**src/rtl/tmr_fault_monitor_if.sv**
```systemverilog
// rtl/tmr_fault_monitor_if.sv - sample inputs and status outputs of the TMR fault monitor
interface tmr_fault_monitor_if #(
  parameter int WIDTH     = 64,
  parameter int CNT_WIDTH = 16
);
  logic                 enable;
  logic [WIDTH-1:0]     q_1;
  logic [WIDTH-1:0]     q_2;
  logic [WIDTH-1:0]     q_3;
  logic [WIDTH-1:0]     voted_q;
  logic                 clr;
  logic                 irq_ack;
  logic [2:0]           fault_vec;
  logic [CNT_WIDTH-1:0] err_cnt_1;
  logic [CNT_WIDTH-1:0] err_cnt_2;
  logic [CNT_WIDTH-1:0] err_cnt_3;
  logic [2:0]           persist_vec;
  logic                 no_majority;
  logic [1:0]           health;
  logic                 irq;

  modport master (
    output enable, q_1, q_2, q_3, voted_q, clr, irq_ack,
    input  fault_vec, err_cnt_1, err_cnt_2, err_cnt_3, persist_vec,
           no_majority, health, irq
  );

  modport slave (
    input  enable, q_1, q_2, q_3, voted_q, clr, irq_ack,
    output fault_vec, err_cnt_1, err_cnt_2, err_cnt_3, persist_vec,
           no_majority, health, irq
  );
endinterface

```
**src/rtl/tmr_fault_monitor.sv**
```systemverilog
// rtl/tmr_fault_monitor.sv - classifies replica/voter mismatches, counts events, tracks health
module tmr_fault_monitor #(
  parameter int WIDTH          = 64,
  parameter int CNT_WIDTH      = 16,
  parameter int PERSIST_CYCLES = 4
) (
  input  logic                 clk,
  input  logic                 rst,
  tmr_fault_monitor_if.slave   bus
);
  localparam int RUN_W = $clog2(PERSIST_CYCLES + 1);
  localparam logic [RUN_W-1:0]     RUN_MAX = RUN_W'(PERSIST_CYCLES);
  localparam logic [CNT_WIDTH-1:0] CNT_MAX = '1;

  typedef enum logic [1:0] {
    H_OK       = 2'b00,
    H_DEGRADED = 2'b01,
    H_FAILED   = 2'b10
  } health_t;

  health_t              health_q, health_d;
  logic [2:0]           fault_q, fault_d;
  logic [CNT_WIDTH-1:0] err_q [3];
  logic [CNT_WIDTH-1:0] err_d [3];
  logic [RUN_W-1:0]     run_q [3];
  logic [RUN_W-1:0]     run_d [3];
  logic [2:0]           persist_q, persist_d;
  logic                 nomaj_q, nomaj_d;
  logic                 irq_q, irq_d;
  logic [2:0]           mism;
  logic                 nm;

  always_comb begin
    mism[0] = (bus.q_1 != bus.voted_q);
    mism[1] = (bus.q_2 != bus.voted_q);
    mism[2] = (bus.q_3 != bus.voted_q);
    nm      = (bus.q_1 != bus.q_2) && (bus.q_1 != bus.q_3) && (bus.q_2 != bus.q_3);
  end

  always_comb begin
    fault_d   = fault_q;
    persist_d = persist_q;
    nomaj_d   = nomaj_q;
    health_d  = health_q;
    irq_d     = irq_q;
    for (int i = 0; i < 3; i++) begin
      err_d[i] = err_q[i];
      run_d[i] = run_q[i];
    end

    if (bus.enable) begin
      fault_d = mism;
      nomaj_d = nomaj_q | nm;
      for (int i = 0; i < 3; i++) begin
        // fault_q holds the previous sample's mismatch, so a run counts once at its start
        if (mism[i] && !fault_q[i] && (err_q[i] != CNT_MAX))
          err_d[i] = err_q[i] + CNT_WIDTH'(1);
        if (!mism[i])
          run_d[i] = '0;
        else if (run_q[i] != RUN_MAX)
          run_d[i] = run_q[i] + RUN_W'(1);
        if (mism[i] && (run_d[i] == RUN_MAX))
          persist_d[i] = 1'b1;
      end

      // Health looks at the sticky values being written on this same edge
      case (health_q)
        H_OK, H_DEGRADED: begin
          if (nomaj_d || ($countones(persist_d) >= 2))
            health_d = H_FAILED;
          else if ((health_q == H_OK) && ($countones(persist_d) == 1))
            health_d = H_DEGRADED;
        end
        default: health_d = H_FAILED;
      endcase
    end

    // Health only ever moves to a worse state, so any change is a worsening
    if (health_d != health_q)
      irq_d = 1'b1;
    else if (bus.irq_ack)
      irq_d = 1'b0;
  end

  always_ff @(posedge clk) begin
    if (rst || bus.clr) begin
      health_q  <= H_OK;
      fault_q   <= '0;
      persist_q <= '0;
      nomaj_q   <= 1'b0;
      irq_q     <= 1'b0;
      for (int i = 0; i < 3; i++) begin
        err_q[i] <= '0;
        run_q[i] <= '0;
      end
    end else begin
      health_q  <= health_d;
      fault_q   <= fault_d;
      persist_q <= persist_d;
      nomaj_q   <= nomaj_d;
      irq_q     <= irq_d;
      for (int i = 0; i < 3; i++) begin
        err_q[i] <= err_d[i];
        run_q[i] <= run_d[i];
      end
    end
  end

  assign bus.fault_vec   = fault_q;
  assign bus.err_cnt_1   = err_q[0];
  assign bus.err_cnt_2   = err_q[1];
  assign bus.err_cnt_3   = err_q[2];
  assign bus.persist_vec = persist_q;
  assign bus.no_majority = nomaj_q;
  assign bus.health      = health_q;
  assign bus.irq         = irq_q;
endmodule

```
**src/flat_wrapper.sv**
```systemverilog
// flat-port wrapper written by rule: the top's interface ports become plain ports
module tmr_fault_monitor_flat 
#(
  parameter int WIDTH          = 64,
  parameter int CNT_WIDTH      = 16,
  parameter int PERSIST_CYCLES = 4
)
  (clk, rst, bus_enable, bus_q_1, bus_q_2, bus_q_3, bus_voted_q, bus_clr, bus_irq_ack, bus_fault_vec, bus_err_cnt_1, bus_err_cnt_2, bus_err_cnt_3, bus_persist_vec, bus_no_majority, bus_health, bus_irq);
  tmr_fault_monitor_if #(.WIDTH(WIDTH), .CNT_WIDTH(CNT_WIDTH)) bus_i ();
  input  logic clk;
  input  logic rst;
  input wire logic [$bits(bus_i.enable)-1:0] bus_enable;
  input wire logic [$bits(bus_i.q_1)-1:0] bus_q_1;
  input wire logic [$bits(bus_i.q_2)-1:0] bus_q_2;
  input wire logic [$bits(bus_i.q_3)-1:0] bus_q_3;
  input wire logic [$bits(bus_i.voted_q)-1:0] bus_voted_q;
  input wire logic [$bits(bus_i.clr)-1:0] bus_clr;
  input wire logic [$bits(bus_i.irq_ack)-1:0] bus_irq_ack;
  output wire logic [$bits(bus_i.fault_vec)-1:0] bus_fault_vec;
  output wire logic [$bits(bus_i.err_cnt_1)-1:0] bus_err_cnt_1;
  output wire logic [$bits(bus_i.err_cnt_2)-1:0] bus_err_cnt_2;
  output wire logic [$bits(bus_i.err_cnt_3)-1:0] bus_err_cnt_3;
  output wire logic [$bits(bus_i.persist_vec)-1:0] bus_persist_vec;
  output wire logic [$bits(bus_i.no_majority)-1:0] bus_no_majority;
  output wire logic [$bits(bus_i.health)-1:0] bus_health;
  output wire logic [$bits(bus_i.irq)-1:0] bus_irq;
  assign bus_i.enable = bus_enable;
  assign bus_i.q_1 = bus_q_1;
  assign bus_i.q_2 = bus_q_2;
  assign bus_i.q_3 = bus_q_3;
  assign bus_i.voted_q = bus_voted_q;
  assign bus_i.clr = bus_clr;
  assign bus_i.irq_ack = bus_irq_ack;
  assign bus_fault_vec = bus_i.fault_vec;
  assign bus_err_cnt_1 = bus_i.err_cnt_1;
  assign bus_err_cnt_2 = bus_i.err_cnt_2;
  assign bus_err_cnt_3 = bus_i.err_cnt_3;
  assign bus_persist_vec = bus_i.persist_vec;
  assign bus_no_majority = bus_i.no_majority;
  assign bus_health = bus_i.health;
  assign bus_irq = bus_i.irq;
  tmr_fault_monitor #(.WIDTH(WIDTH), .CNT_WIDTH(CNT_WIDTH), .PERSIST_CYCLES(PERSIST_CYCLES)) u_core (.clk(clk), .rst(rst), .bus(bus_i));
endmodule
```
**config.mk**
```make
export PLATFORM = asap7
export DESIGN_NAME = tmr_fault_monitor_flat
export DESIGN_NICKNAME = d
export VERILOG_FILES = /design/src/rtl/tmr_fault_monitor_if.sv /design/src/rtl/tmr_fault_monitor.sv /design/src/flat_wrapper.sv
export SDC_FILE = /design/constraint.sdc
export NUM_CORES = 1
export LEC_CHECK = 0
export ABC_AREA = 1
export BUFFER_PORTS_ARGS = -buffer_cell BUFx2_ASAP7_75t_R
export CAP_MARGIN = 10
export CELL_PAD_IN_SITES_DETAIL_PLACEMENT = 1
export CELL_PAD_IN_SITES_GLOBAL_PLACEMENT = 1
export CORE_MARGIN = 1.2
export CORE_UTILIZATION = 30
export CORNER = BC
export CTS_CLUSTER_DIAMETER = 25
export DETAILED_ROUTE_END_ITERATION = 10
export PLACE_DENSITY = 0.71
export SKIP_CTS_REPAIR_TIMING = 1
export SYNTH_ARGS = -nofsm -noshare
export SYNTH_HDL_FRONTEND = slang
export SYNTH_SLANG_ARGS = --single-unit
```
**constraint.sdc**
```tcl
# times in ps, capacitances in fF
create_clock -name clk -period 470 [get_ports clk]
set_clock_uncertainty 10 [all_clocks]
set_input_delay 70.5 -clock clk [delete_from_list [all_inputs] [get_ports clk]]
set_output_delay 70.5 -clock clk [all_outputs]
set_load 2 [all_outputs]
```
After elaboration in Yosys (flattened, before gate mapping)
Memory sizes are Yosys's and may differ from the RTL's.
Cells that the tools add are included.
{ "classes": {"n_addsub": 8, "magnitude_cmp": 1, "n_eq_ne": 18, "mux": 35, "bitwise_logic": 7, "reduce_logical": 20} }
{ "ops": {"columns": ["operator", "count"], "rows": [
  ["64-bit inequality test", 6],
  ["16-bit 2-to-1 mux", 6],
  ["16-bit by 1-bit adder with 16-bit output (second input constant)", 3],
  ["48-bit 2-to-1 mux", 1],
  ["16-bit inequality test (second input constant)", 3],
  ["3-bit 2-to-1 mux", 12],
  ["32-bit by 1-bit adder with 32-bit output", 1],
  ["32-bit by 2-bit == test with 1-bit output (second input constant)", 1],
  ["32-bit by 3-bit greater-or-equal comparator with 1-bit output (second input constant)", 1],
  ["1-bit logical AND", 12],
  ["1-bit 2-to-1 mux", 11],
  ["3-bit by 1-bit adder with 3-bit output (second input constant)", 3],
  ["3-bit == test (second input constant)", 3],
  ["9-bit 2-to-1 mux", 1],
  ["3-bit inequality test (second input constant)", 3],
  ["2-bit 2-to-1 mux", 4],
  ["1-bit bitwise OR", 7],
  ["1-bit zero test", 3],
  ["1-bit by 1-bit adder with 2-bit output", 1],
  ["2-bit by 1-bit == test with 1-bit output (second input constant)", 1],
  ["2-bit zero test", 1],
  ["1-bit logical OR", 2],
  ["2-bit inequality test", 1],
  ["2-bit nonzero test", 1],
  ["2-bit OR reduction", 1]
]} }
{ "word_totals": {"ff_bits": 10, "mem_bits_rw": 57, "input_bits": 261, "mem_count": 2} }
{ "memory_table": {"columns": ["memory", "depth", "word_bits", "rd", "rd_ports_with_merged_regs", "write_ports", "line_no", "source"], "rows": [
  ["u_core.err_q", 3, 16, 3, 0, 3, "tmr_fault_monitor.sv:23", "logic [CNT_WIDTH-1:0] err_q [3];"],
  ["u_core.run_q", 3, 3, 3, 0, 3, "tmr_fault_monitor.sv:25", "logic [RUN_W-1:0] run_q [3];"]
]} }

Logic depth before layout (Yosys ltp)
Gate-level depths: netlist of the first run.
An unclocked memory read counts as a cell.
{ "logic_depth": {"depth_word": 19, "ltp_mapped": 15} }

Worst setup path after synthesis of the first run
Ideal clock, no wire load.
{ "synth_path": {"path_kind": "input-to-reg", "from": "input port bus_q_2[30]", "to": "memory u_core.err_q[1][14] (netlist: u_core.err_q[0][30])", "setup_time_ps": 15.0, "arrival_time_ps": 271.4, "setup_slack_ps": 173.6, "cell_stages": 14, "path_buffers": 0, "path_cell_list": "XNOR2x2 NAND2x1 INVx1 NAND2x1 NOR2x1 NAND2x1 NOR2x1 NAND2x1 NAND2x1 NOR2x2 INVx1 OR4x1 AOI21x1 AND2x2"} }
{ "synth_rtl": {"columns": ["element", "line_no", "source"], "rows": [
  ["start: declaration", "flat_wrapper.sv:14", "input wire logic [$bits(bus_i.q_2)-1:0] bus_q_2;"],
  ["end: declaration", "tmr_fault_monitor.sv:23", null]
]} }

==> results.txt, run 1 <==
* Global router's overall resource usage: 0.0721
- Cell taking the most area after synthesis: XNOR2x2
- The filler cells instantiated in the layout total 3,103.
- Biggest area contributors in the synthesized netlist: XNOR2x2, XOR2x2, NAND2x1
- Type of the worst min-delay path: reg -> reg
- Num ports: 319
* Min-Delay Startpoint: u_core.err_q[0][34]
- Worst IR Drop VDD: 1470 uV
* Flip-flop and latch count after synthesis: 67
- Fraction of final layout cells sized beyond drive strength 1: 0.547
- Worst Hold Endpoint: u_core.err_q[0][34]
* Rel. slew slack: 0.675
* Worst Reg2Reg Path Length in Cells: 14
- Max-cap violations in this run came to 0.
- Setup Crit Path Kind: reg -> reg
- Along the worst hold path, the cell count comes to 1.
- Yosys printed 3 warnings.
- Number of port buffers: 318
- Number of DRC markers in iteration 0: 62
- Required arrival time at the worst endpoint: 493 ps
* Slew at the pin closest to its max-slew limit: 104 ps
* Synth Cell Area: 156 sq um
- Final WL: 3830 um
* Chip Width: 25.2 um
- When the netlist entered floorplanning its net count stood at 1,522.
- After detailed routing, the M4 layer carries 303 um of wire.
* LEAKAGE: 0.138 uW
- Ratio of total power to cell area: 4940 nW/um^2
* Kind of capture point of the worst setup path: flop
- Die H: 25.2 um
- Once layout is complete, the cells apart from fillers number 1,752.
- First-pass DRT Iterations: 3
- Remaining Overflow, GRT: 0
* Reg2Reg Launch Point: u_core.err_q[0][0]
- Dividing the detail-routed wire length by the instance count gives 2.19 um.
- The repair_antennas step left the layout with diodes totalling 0.
- Synthesis produced a netlist whose cell count is 1,261.
* Initial standard-cell utilization of the core: 0.307
- Antenna-violating nets left: 0
- Number of library cell types mapped by synthesis: 37
- Post-route fraction of the period consumed by the critical path: 0.657
* Buffers and inverters on the worst path: 1
- The final max-slew violation count was 0.
- Count of final setup violators: 0
* Top-area cell type share of the netlist area: 0.270
- CTS Buffer Depth: 2
- The endpoint identified for the worst register-to-register timing path is u_core.err_q[0][8].
- Clock latency on the worst-skew pair: 40 ps
* TritonCTS Buffers: 9
- M3 wire length: 1710 um
- Clk sink count: 67
* Max stage delay cell, worst path: DFFHQNx1
- Static timing analysis puts the maximum clock frequency at 3240 MHz.
- Total half-perimeter wirelength after legalization and detailed placement: 3480 um
- The congestion estimate from routability-driven global placement came to 0.573.
* Share of synthesized area occupied by flip-flops and latches: 0.125
- Depth of the CTS H-tree: 3
* Longest individual stage delay on the worst path: 49 ps
* Library cell with the highest instance count after synthesis: XNOR2x2
- Number of vias per cell: 6.24
- The floorplan has 83 rows.
- Setup repair after global routing left no endpoint under its margin.
* Time the worst path needs with I/O delays and setup: 309 ps
- CTS placed an instance of BUFx8 at the clock tree root.
- CTS tree: done
- Layout area overhead: 19.1%
* Wire length of the first global-routing pass: 5920 um
* Cell breakdown of the critical path: NOR2x2, AND2x4, NAND2x2, NOR2x2, AND3x2, AND2x4, NAND2x2, NOR2x2, AND2x4, AOI21x1, NAND2x2, INVx6, AO21x1, AND2x2
- Family with the most delay on the worst path: simple AND/OR/NAND/NOR gates
- Avg Inst Size Synth: 0.124 sq um
* Dominant register cell in the synthesized netlist: DFFHQNx1
- Adding up every negative setup slack in the final design gives 0 ps.
- The worst setup path is launched from a flop.
- The via count of the first global-routing pass was 11,300.
- Result of the run: complete, no violations
* Largest net degree at the start of global routing: 38
* Via total after detailed routing: 10,900
* Async set-reset flop share out of synthesis: 0
* Number of nets in the layout: 1,842
* Crit path max fanout: 16
* Clk pin slew, worst setup/hold paths: 12 ps
- In this run, placement finished with an instance count of 1,736.
- CORE AREA: 509 sq um
* DRC violation count after routing: 0
* Worst path arrival time: 332 ps
- The setup check on the worst reg-to-reg path leaves a slack of 161 ps.
- The number of hold violations in the final report was 0.
- The floorplan step defined a die boundary enclosing 636 sq um.
- For this block, wires on M2 add up to 1530 um.
* Commonest cells in the netlist: XNOR2x2, NAND2x1, NOR2x1
[through the flow]
stage | area (sq um) | util | hold WS (ps) | worst slack [ps] | power, uW
3_3_place_gp | 183 | 0.360 | 25.9 | 113 | 695
6_report | 186 | 0.365 | 26.3 | 161 | 920
4_1_cts | 186 | 0.365 | 26.7 | 160 | 927
2_1_floorplan | 156 | - | 25.1 | 174 | 581
3_5_place_dp | 183 | 0.360 | 26.3 | 112 | 699
5_1_grt | 186 | 0.365 | 28.2 | 148 | 949
[flip-flops by register name, indices dropped and copies added, names as in the netlist]
name,cells
u_core.err_q,48
u_core.bus.persist_vec,3
u_core.bus.fault_vec,3
u_core.bus.irq,1
u_core.run_q,9
u_core.bus.no_majority,1
u_core.bus.health,2
[logic make-up after synthesis]
kind of cell    after synthesis  synth area share
simple gates                551             0.317
xor+xnor                    429             0.440
compound gates              119            0.0833
buf+inv                      95            0.0346
flops                        67             0.125
[how the worst max path moves through the flow]
stage / to / cells past startpoint / from
finish: u_core.err_q[0][8] / 14 / u_core.err_q[0][0]
global route: u_core.err_q[0][10] / 14 / u_core.err_q[0][0]
detailed placement: u_core.err_q[0][42] / 13 / bus_voted_q[24]
global placement: u_core.err_q[0][42] / 13 / bus_voted_q[20]
CTS: u_core.err_q[0][46] / 14 / bus_voted_q[24]
floorplan: u_core.err_q[0][30] / 14 / bus_q_2[30]
[report_power, final]
part / switching, uW / internal (uW) / total [uW]
sequential: 2.77 / 218 / 221
combinational: 195 / 273 / 469
clock: 86.3 / 144 / 230
[final cells by class]
class | instances | area (sq um) | share of cell area
clock buffer | 14 | 2.55 | 0.0137
clock inverter | 2 | 0.146 | 0.000783
inverter | 83 | 4.27 | 0.0230
multi-input combinational | 1099 | 131 | 0.706
sequential | 67 | 19.5 | 0.105
tap | 166 | 4.84 | 0.0260
timing repair buffer | 321 | 23.4 | 0.126
[layer usage]
metal	part of all wire	track usage
M7	0	0
M6	0	0
M5	0.076	0.0335
M4	0.079	0.0266
M3	0.45	0.138
M2	0.40	0.155
[worst register-to-register path: stages (launching register included)]
cell and delay [ps]:
DFFHQNx1 49, NOR2x2 17, AND2x4 20, NAND2x2 11, NOR2x2 12, AND3x2 20, AND2x4 18, NAND2x2 13
NOR2x2 16, AND2x4 22, AOI21x1 15, NAND2x2 24, INVx6 25, AO21x1 16, AND2x2 14
[placed cells by master, fill, tap and decap left out, types with 11 or more instances in the layout]
master,n
XNOR2x2,263
AO21x1,28
NAND2x1,243
AOI21x1,25
AND3x1,24
DFFHQNx1,67
AND2x2,32
BUFx2,319
INVx1,73
OA21x2,37
XOR2x2,166
NOR2x1,216
OAI21x1,11
Power figures use the tool's default switching activity.
==> inputs of run 2 (changes only) <==
- clock period: 470 -> 300 ps (I/O delays scaled with it)
==> run 2 against run 1 <==
Net effect: design area increased by 7.4%; hold slack got worse by 3.5 ps; clock power increased by 57%; core utilization increased by 2.7 points; final cell count increased by 8.3%; global-route usage increased by 0.21 points; sequential share of layout area decreased by 0.72 points; via count increased by 5.0%; register-to-register slack got worse by 150 ps; sequential power increased by 57%.
==> results.txt, run 2 (synthesis gave the netlist of run 1 again) <==
* Slew at the pin closest to its max-slew limit: 95.7 ps (-8.21 ps)
* Leading registers by flop count: u_core.err_q (48), u_core.run_q (9)
* Worst Reg2Reg Path Length in Cells: 14 (unchanged)
- Global-route track usage on M3: 0.152 (+0.0142)
- Register with the highest flop count: u_core.err_q
* Clk sink count: 67 (unchanged)
- Final Instance Area: 200 sq um (+7.4%)
* M4 track demand over resource: 0.0237 (-0.00294)
- The setup path with the least slack is of type reg -> reg.
- The detailed-placement wirelength estimate came to 3660 um (+5.0%).
- The global routing usage summed across all routing layers is 0.0742 (+0.00213).
- The final max-slew violation count came to 0 (unchanged).
- For hold timing, the worst endpoint is u_core.run_q[0][2].
* Initial standard-cell utilization of the core: 0.307 (unchanged)
- The clock input transition at the sequential cells of the worst setup and hold paths is 12 ps (about the same).
- The worst-case vdd ir drop is 3700 uV (+150%).
- Time the worst path needs with I/O delays and setup: 285 ps (-23.5 ps)
- The maximum clock path buffer count came to 2 (unchanged).
- The worst hold path begins at bus_enable.
- Crit start category: flop
* TNS Setup: 0 ps (unchanged)
- CORE AREA: 509 sq um (unchanged)
- The number of placed I/O pins was 319 (unchanged).
- Remaining Overflow, GRT: 0 (unchanged)
- Storage cell area: 19.5 sq um (unchanged)
* Fraction of final layout cells sized beyond drive strength 1: 0.585 (+0.0382)
* Reg2Reg Launch Point: u_core.err_q[0][1]
- Routing layer with the top usage in global route: M2
- The chip width was 25.2 um (unchanged).
* Count of final setup violators: 0 (unchanged)
- DRC violation count after routing: 0 (unchanged)
- Depth of the CTS H-tree: 3 (unchanged)
- Result of the run: complete, no violations
- Required arrival time at the worst endpoint: 317 ps (-176 ps)
- Largest net degree at the start of global routing: 37 (-2.6%)
* Cell area after placement: 197 sq um (+7.5%)
- The wire length of the first global-routing pass was 6120 um (+3.4%).
* M2 routing resource usage after global routing: 0.156 (+0.00132)
- TritonCTS Buffers: 9 (unchanged)
- The power per cell area was 7530 nW/um^2 (+52%).
- The max-cap violation count was 0 (unchanged).
* Rel. slew slack: 0.701 (+0.0256)
- Clock tree synthesis selected as its root buffer the cell BUFx8.
- The biggest fanout along the worst timing path is 10 (-6).
- Via total after detailed routing: 11,500 (+5.0%)
* Standard-cell row count: 83 (unchanged)
* Layout area overhead: 27.9%
- The minimum setup slack among reg-to-reg paths was 15 ps (-147 ps).
- The number of instances on the worst hold path was 2 (+1).
- Most common cell after layout, fill and taps aside: BUFx2
* Fin. Hold Viols: 0 (unchanged)
* Area of the die: 636 sq um (unchanged)
- Number of nets in the layout: 1,988 (+7.9%)
- Post-route fraction of the period consumed by the critical path: 0.951 (+0.294)
* Most frequent cells in the layout: BUFx2, XNOR2x2, NAND2x1
- The achievable frequency is 3510 MHz (+8.2%).
* Largest register FFs: 48 (unchanged)
- Number of port buffers: 318 (unchanged)
* Number of diodes: 0 (unchanged)
- Wire length per cell: 2.08 um (-4.9%)
- The routed length on M2 is 1540 um (+0.92%).
* Vias in the first global route: 12,000 (+6.3%)
- The multi-input combinational cell area was 131 sq um (unchanged).
- STA classifies the critical path endpoint as a flop.
- The M4 routed wirelength came to 282 um (-6.9%).
* M3 wire length: 1870 um (+9.5%)
* Fill count: 3,236 (+4.3%)
- Worst path arrival time: 302 ps (-29 ps)
- Number of vias per cell: 6.05 (-3.1%)
* Die H: 25.2 um (unchanged)
- Endpoint of the most critical register-to-register path: u_core.err_q[0][13]
- Clock latency on the worst-skew pair: 40 ps (about the same)
* CTS tree: done
- Number of DRC markers in iteration 0: 72 (+16%)
- LEAKAGE: 0.149 uW (+8.0%)
- First-pass DRT Iterations: 4 (+1)
- The routed wire length came to 3950 um (+3.1%).
- Setup repair after global routing left no endpoint under its margin.
* Type of the worst min-delay path: in -> reg
- The routability congestion estimate from global placement came to 0.568 (-0.94%).
- Antenna-violating nets left: 0 (unchanged)
[run 2: cell types whose count changed in the layout (fill, tap and decap cells not counted), sizes merged]
cell | previous run | this run
BUF | 335 | 481
[run 2: metrics by stage]
stage,hold slack [ps],utilization,setup slack (ps),total power (uW),std cells
finish,22.9,0.392,14.8,1510,1898
global route,23.8,0.392,3.81,1550,1898
CTS,22.8,0.392,15.1,1520,1898
detailed placement,26.3,0.387,-13.5,1160,1882
global placement,26.1,0.387,-11.5,1150,1882
floorplan,25.1,-,15.4,910,1261
[run 2: worst max path at each step]
| stage | start | end | slack, ps | cells past startpoint |
|---|---|---|---|---|
| 6_report | u_core.err_q[0][1] | u_core.err_q[0][13] | 15 | 14 |
| 3_5_place_dp | bus_voted_q[19] | u_core.err_q[0][36] | -14 | 13 |
| 3_3_place_gp | bus_q_3[20] | u_core.err_q[0][36] | -12 | 13 |
| 2_1_floorplan | u_core.err_q[0][0] | u_core.err_q[0][11] | 15 | 15 |
| 4_1_cts | u_core.err_q[0][1] | u_core.err_q[0][13] | 15 | 14 |
| 5_1_grt | u_core.err_q[0][1] | u_core.err_q[0][13] | 4 | 14 |
[run 2: area by class of cell]
class | instances | area share
clock inverters | 2 | 0.000729
repair buffers | 467 | 0.186
clock buffers | 14 | 0.0128
multi-input cells | 1099 | 0.657
flip-flops and latches | 67 | 0.0977
well taps | 166 | 0.0242
inverters | 83 | 0.0214
[run 2: power breakdown]
group          internal, uW  leakage (uW)  switching, uW
registers               342        0.0110           4.22
clock network           225       0.00237            134
logic                   479         0.136            319
[run 2: critical path: stages, from the launching register on]
cell	delay [ps]
DFFHQNx1	47
NOR2x2	14
AND2x4	19
NAND2x2	11
NOR2x2	11
AND3x2	19
AND2x4	18
NAND2x2	13
NOR2x2	10
AND2x4	19
AOI21x1	14
NAND2x2	15
BUFx6f	19
AO21x1	18
AOI21x1	9
[run 2: per-layer routing]
metal / share of wire / up-vias
M7: 0 / -
M5: 0.064 / 2
M6: 0 / 0
M1: - / 4832
M3: 0.47 / 469
M2: 0.39 / 5960
M4: 0.071 / 218
==> inputs of run 3 (changes only) <==
- CORE_MARGIN: 1.2 -> unset
- CTS_BUF_LIST: unset -> BUFx4_ASAP7_75t_R BUFx8_ASAP7_75t_R
==> run 3 against run 2 <==
Net effect: non-clock buffer count down 55; design area down 3.1%; clock power down 23%; sequential power about the same; register-to-register slack worse by 2 ps; count of clock-buffer cells in the layout down 5; critical path type unchanged.
==> results.txt, run 3 (synthesis gave the netlist of run 1 again) <==
- Number of slew-limit violations in the final report: 0 (unchanged)
* Depth of the CTS H-tree: 3 (unchanged)
- The cell sitting at the root of the clock tree is a BUFx8.
- The wire length of the first global-routing pass was 5970 um (-2.4%).
- Worst IR Drop VDD: 2290 uV (-38%)
* Cell breakdown of the critical path: NOR2x2, AND2x4, NAND2x2, NOR2x2, AND3x2, AND2x4, NAND2x2, NOR2x2, AND2x4, AOI21x1, NAND2x2, BUFx3, AND2x2, OA21x2
- Worst Reg2Reg Path Length in Cells: 14 (unchanged)
- The maximum number of pins on one net before global-route repair was 37 (unchanged).
- Layout area overhead: 23.9%
* Number of port buffers: 318 (unchanged)
- The run finished with clean final reports.
- M3 wire length: 1750 um (-6.5%)
- The detailed-route via count is 11,300 (-1.4%).
* Hold-critical path depth: 2 (unchanged)
* Rel. slew slack: 0.757 (+0.0560)
- The number of vias per cell after detailed routing came to 6.14 (+1.5%).
- Among all stages on the critical path, the largest delay is contributed by DFFHQNx1.
- TritonCTS Buffers: 9 (unchanged)
- The biggest fanout along the worst timing path is 11 (+1).
- The clock input transition at the sequential cells of the worst setup and hold paths was 12 ps (about the same).
- M2 wire length: 1570 um (+1.9%)
* Worst-case setup margin in the final layout: 12.8 ps (-2.02 ps)
- Global router's overall resource usage: 0.0758 (+0.00164)
* Slew at the pin closest to its max-slew limit: 77.8 ps (-17.9 ps)
- The static leakage power was 0.144 uW (-3.4%).
- The worst setup path is captured at a flop.
* Setup Crit Path Kind: reg -> reg
- The overall power of the completed layout was 1400 uW (-7.2%).
- The number of clock sinks was 67 (unchanged).
- M4 Wirelength: 315 um (+12%)
- Count of final setup violators: 0 (unchanged)
* Fraction of final layout cells sized beyond drive strength 1: 0.571 (-0.0141)
* DRC violation count after routing: 0 (unchanged)
* Number of nets in the layout: 1,933 (-2.8%)
- Worst Hold Endpoint: u_core.run_q[0][2]
- The initial standard-cell utilization of the core came to 0.302 (-0.00437).
* Crit start category: flop
* Time the worst path needs with I/O delays and setup: 287 ps (+2.02 ps)
* Antenna-violating nets left: 0 (unchanged)
- Ratio of total power to cell area: 7210 nW/um^2 (-4.2%)
* Register with the highest flop count: u_core.err_q
- Final GP Congestion: 0.565 (-0.55%)
* Standard-cell row count: 84 (+1.2%)
- Most common cell after layout, fill and taps aside: BUFx2
* CTS Buffer Depth: 2 (unchanged)
- Largest register FFs: 48 (unchanged)
- Num ports: 319 (unchanged)
* Place WS: -13.7 ps (-0.149 ps)
* Leading registers by flop count: u_core.err_q (48), u_core.run_q (9)
* Die H: 24.8 um (-1.6%)
- Most frequent cells in the layout: BUFx2, XNOR2x2, NAND2x1
- The detailed-routing iteration count for the pre-antenna-repair pass came to 4 (unchanged).
* Worst reg2reg setup slack: 13 ps (-2 ps)
- Vias in the first global route: 11,600 (-3.5%)
* Highest attainable clock frequency: 3480 MHz (-0.70%)
* CORE AREA: 517 sq um (+1.4%)
* Required arrival time at the worst endpoint: 322 ps (+6 ps)
- The startpoint identified for the worst register-to-register timing path is u_core.err_q[0][1].
* Area of the die: 616 sq um (-3.1%)
- The routed wire length is 3900 um (-1.2%).
- The tightest min-delay check is of the in -> reg type.
- The chip width was 24.8 um (-1.6%).
- Setup repair after global routing left no endpoint under its margin.
- The arrival time of the worst setup path was 310 ps (+8 ps).
- Maxcap violations: 0 (unchanged)
- Fin. Hold Viols: 0 (unchanged)
- Min-Delay Startpoint: bus_enable
- The clock latency on the worst-skew pair was 41 ps (about the same).
- CTS tree: done
- Number of diodes: 0 (unchanged)
- Endpoint of the most critical register-to-register path: u_core.err_q[0][15]
* Total half-perimeter wirelength after legalization and detailed placement: 3580 um (-2.2%)
- Number of DRC markers in iteration 0: 108 (+50%)
- Wire length per cell: 2.12 um (+1.8%)
- The aggregate global routing overflow was 0 (unchanged).
- Longest individual stage delay on the worst path: 47 ps (about the same)
- Post-route fraction of the period consumed by the critical path: 0.957 (+0.00673)
[run 3: per-layer routing]
metal	global-route usage	vias to the layer above	part of all wire
M2	0.164	5898	0.40
M7	0	-	0
M5	0.0299	4	0.068
M6	0	0	0
M4	0.0304	236	0.081
M1	-	4720	-
M3	0.147	460	0.45
[run 3: area by class of cell]
| class | instances | area (sq um) |
|---|---|---|
| Multi-Input combinational cell | 1099 | 131 |
| Inverter | 83 | 4.27 |
| Tap cell | 168 | 4.90 |
| Fill cell | 3223 | 323 |
| Timing Repair Buffer | 412 | 31.6 |
| Clock buffer | 9 | 1.57 |
| Sequential cell | 67 | 19.5 |
| Clock inverter | 5 | 0.379 |
[run 3: worst max-delay path by stage]
stage	from	end	slack, ps	cells past startpoint
3_5_place_dp	bus_voted_q[20]	u_core.err_q[0][46]	-14	14
4_1_cts	u_core.err_q[0][1]	u_core.err_q[0][15]	12	14
6_report	u_core.err_q[0][1]	u_core.err_q[0][15]	13	14
5_1_grt	u_core.err_q[0][1]	u_core.err_q[0][14]	2	14
3_3_place_gp	bus_voted_q[20]	u_core.err_q[0][46]	-12	14
2_1_floorplan	u_core.err_q[0][0]	u_core.err_q[0][11]	15	15
[run 3: per-stage QoR]
stage / hold slack (ps) / cells / TNS (ps) / instance area, sq um / utilization
final: 26.0 / 1843 / 0 / 194 / 0.375
after global placement: 25.8 / 1829 / -67.4 / 192 / 0.371
after detailed placement: 26.7 / 1829 / -76.6 / 192 / 0.371
after CTS: 24.5 / 1843 / 0 / 194 / 0.375
after global routing: 25.9 / 1843 / 0 / 194 / 0.375
after floorplan: 25.1 / 1261 / 0 / 156 / -
[run 3: critical path, delay by kind of cell (launching register included)]
kind                   cells  cell delay (ps)
and+or+nand+nor           11              168
buffers and inverters      1               24
DFF                        1               47
AOI/OAI and AO/OA          2               27
[run 3: power breakdown]
| group | switching (uW) | internal [uW] |
|---|---|---|
| combinational | 314 | 457 |
| clock | 135 | 144 |
| sequential | 4.29 | 342 |
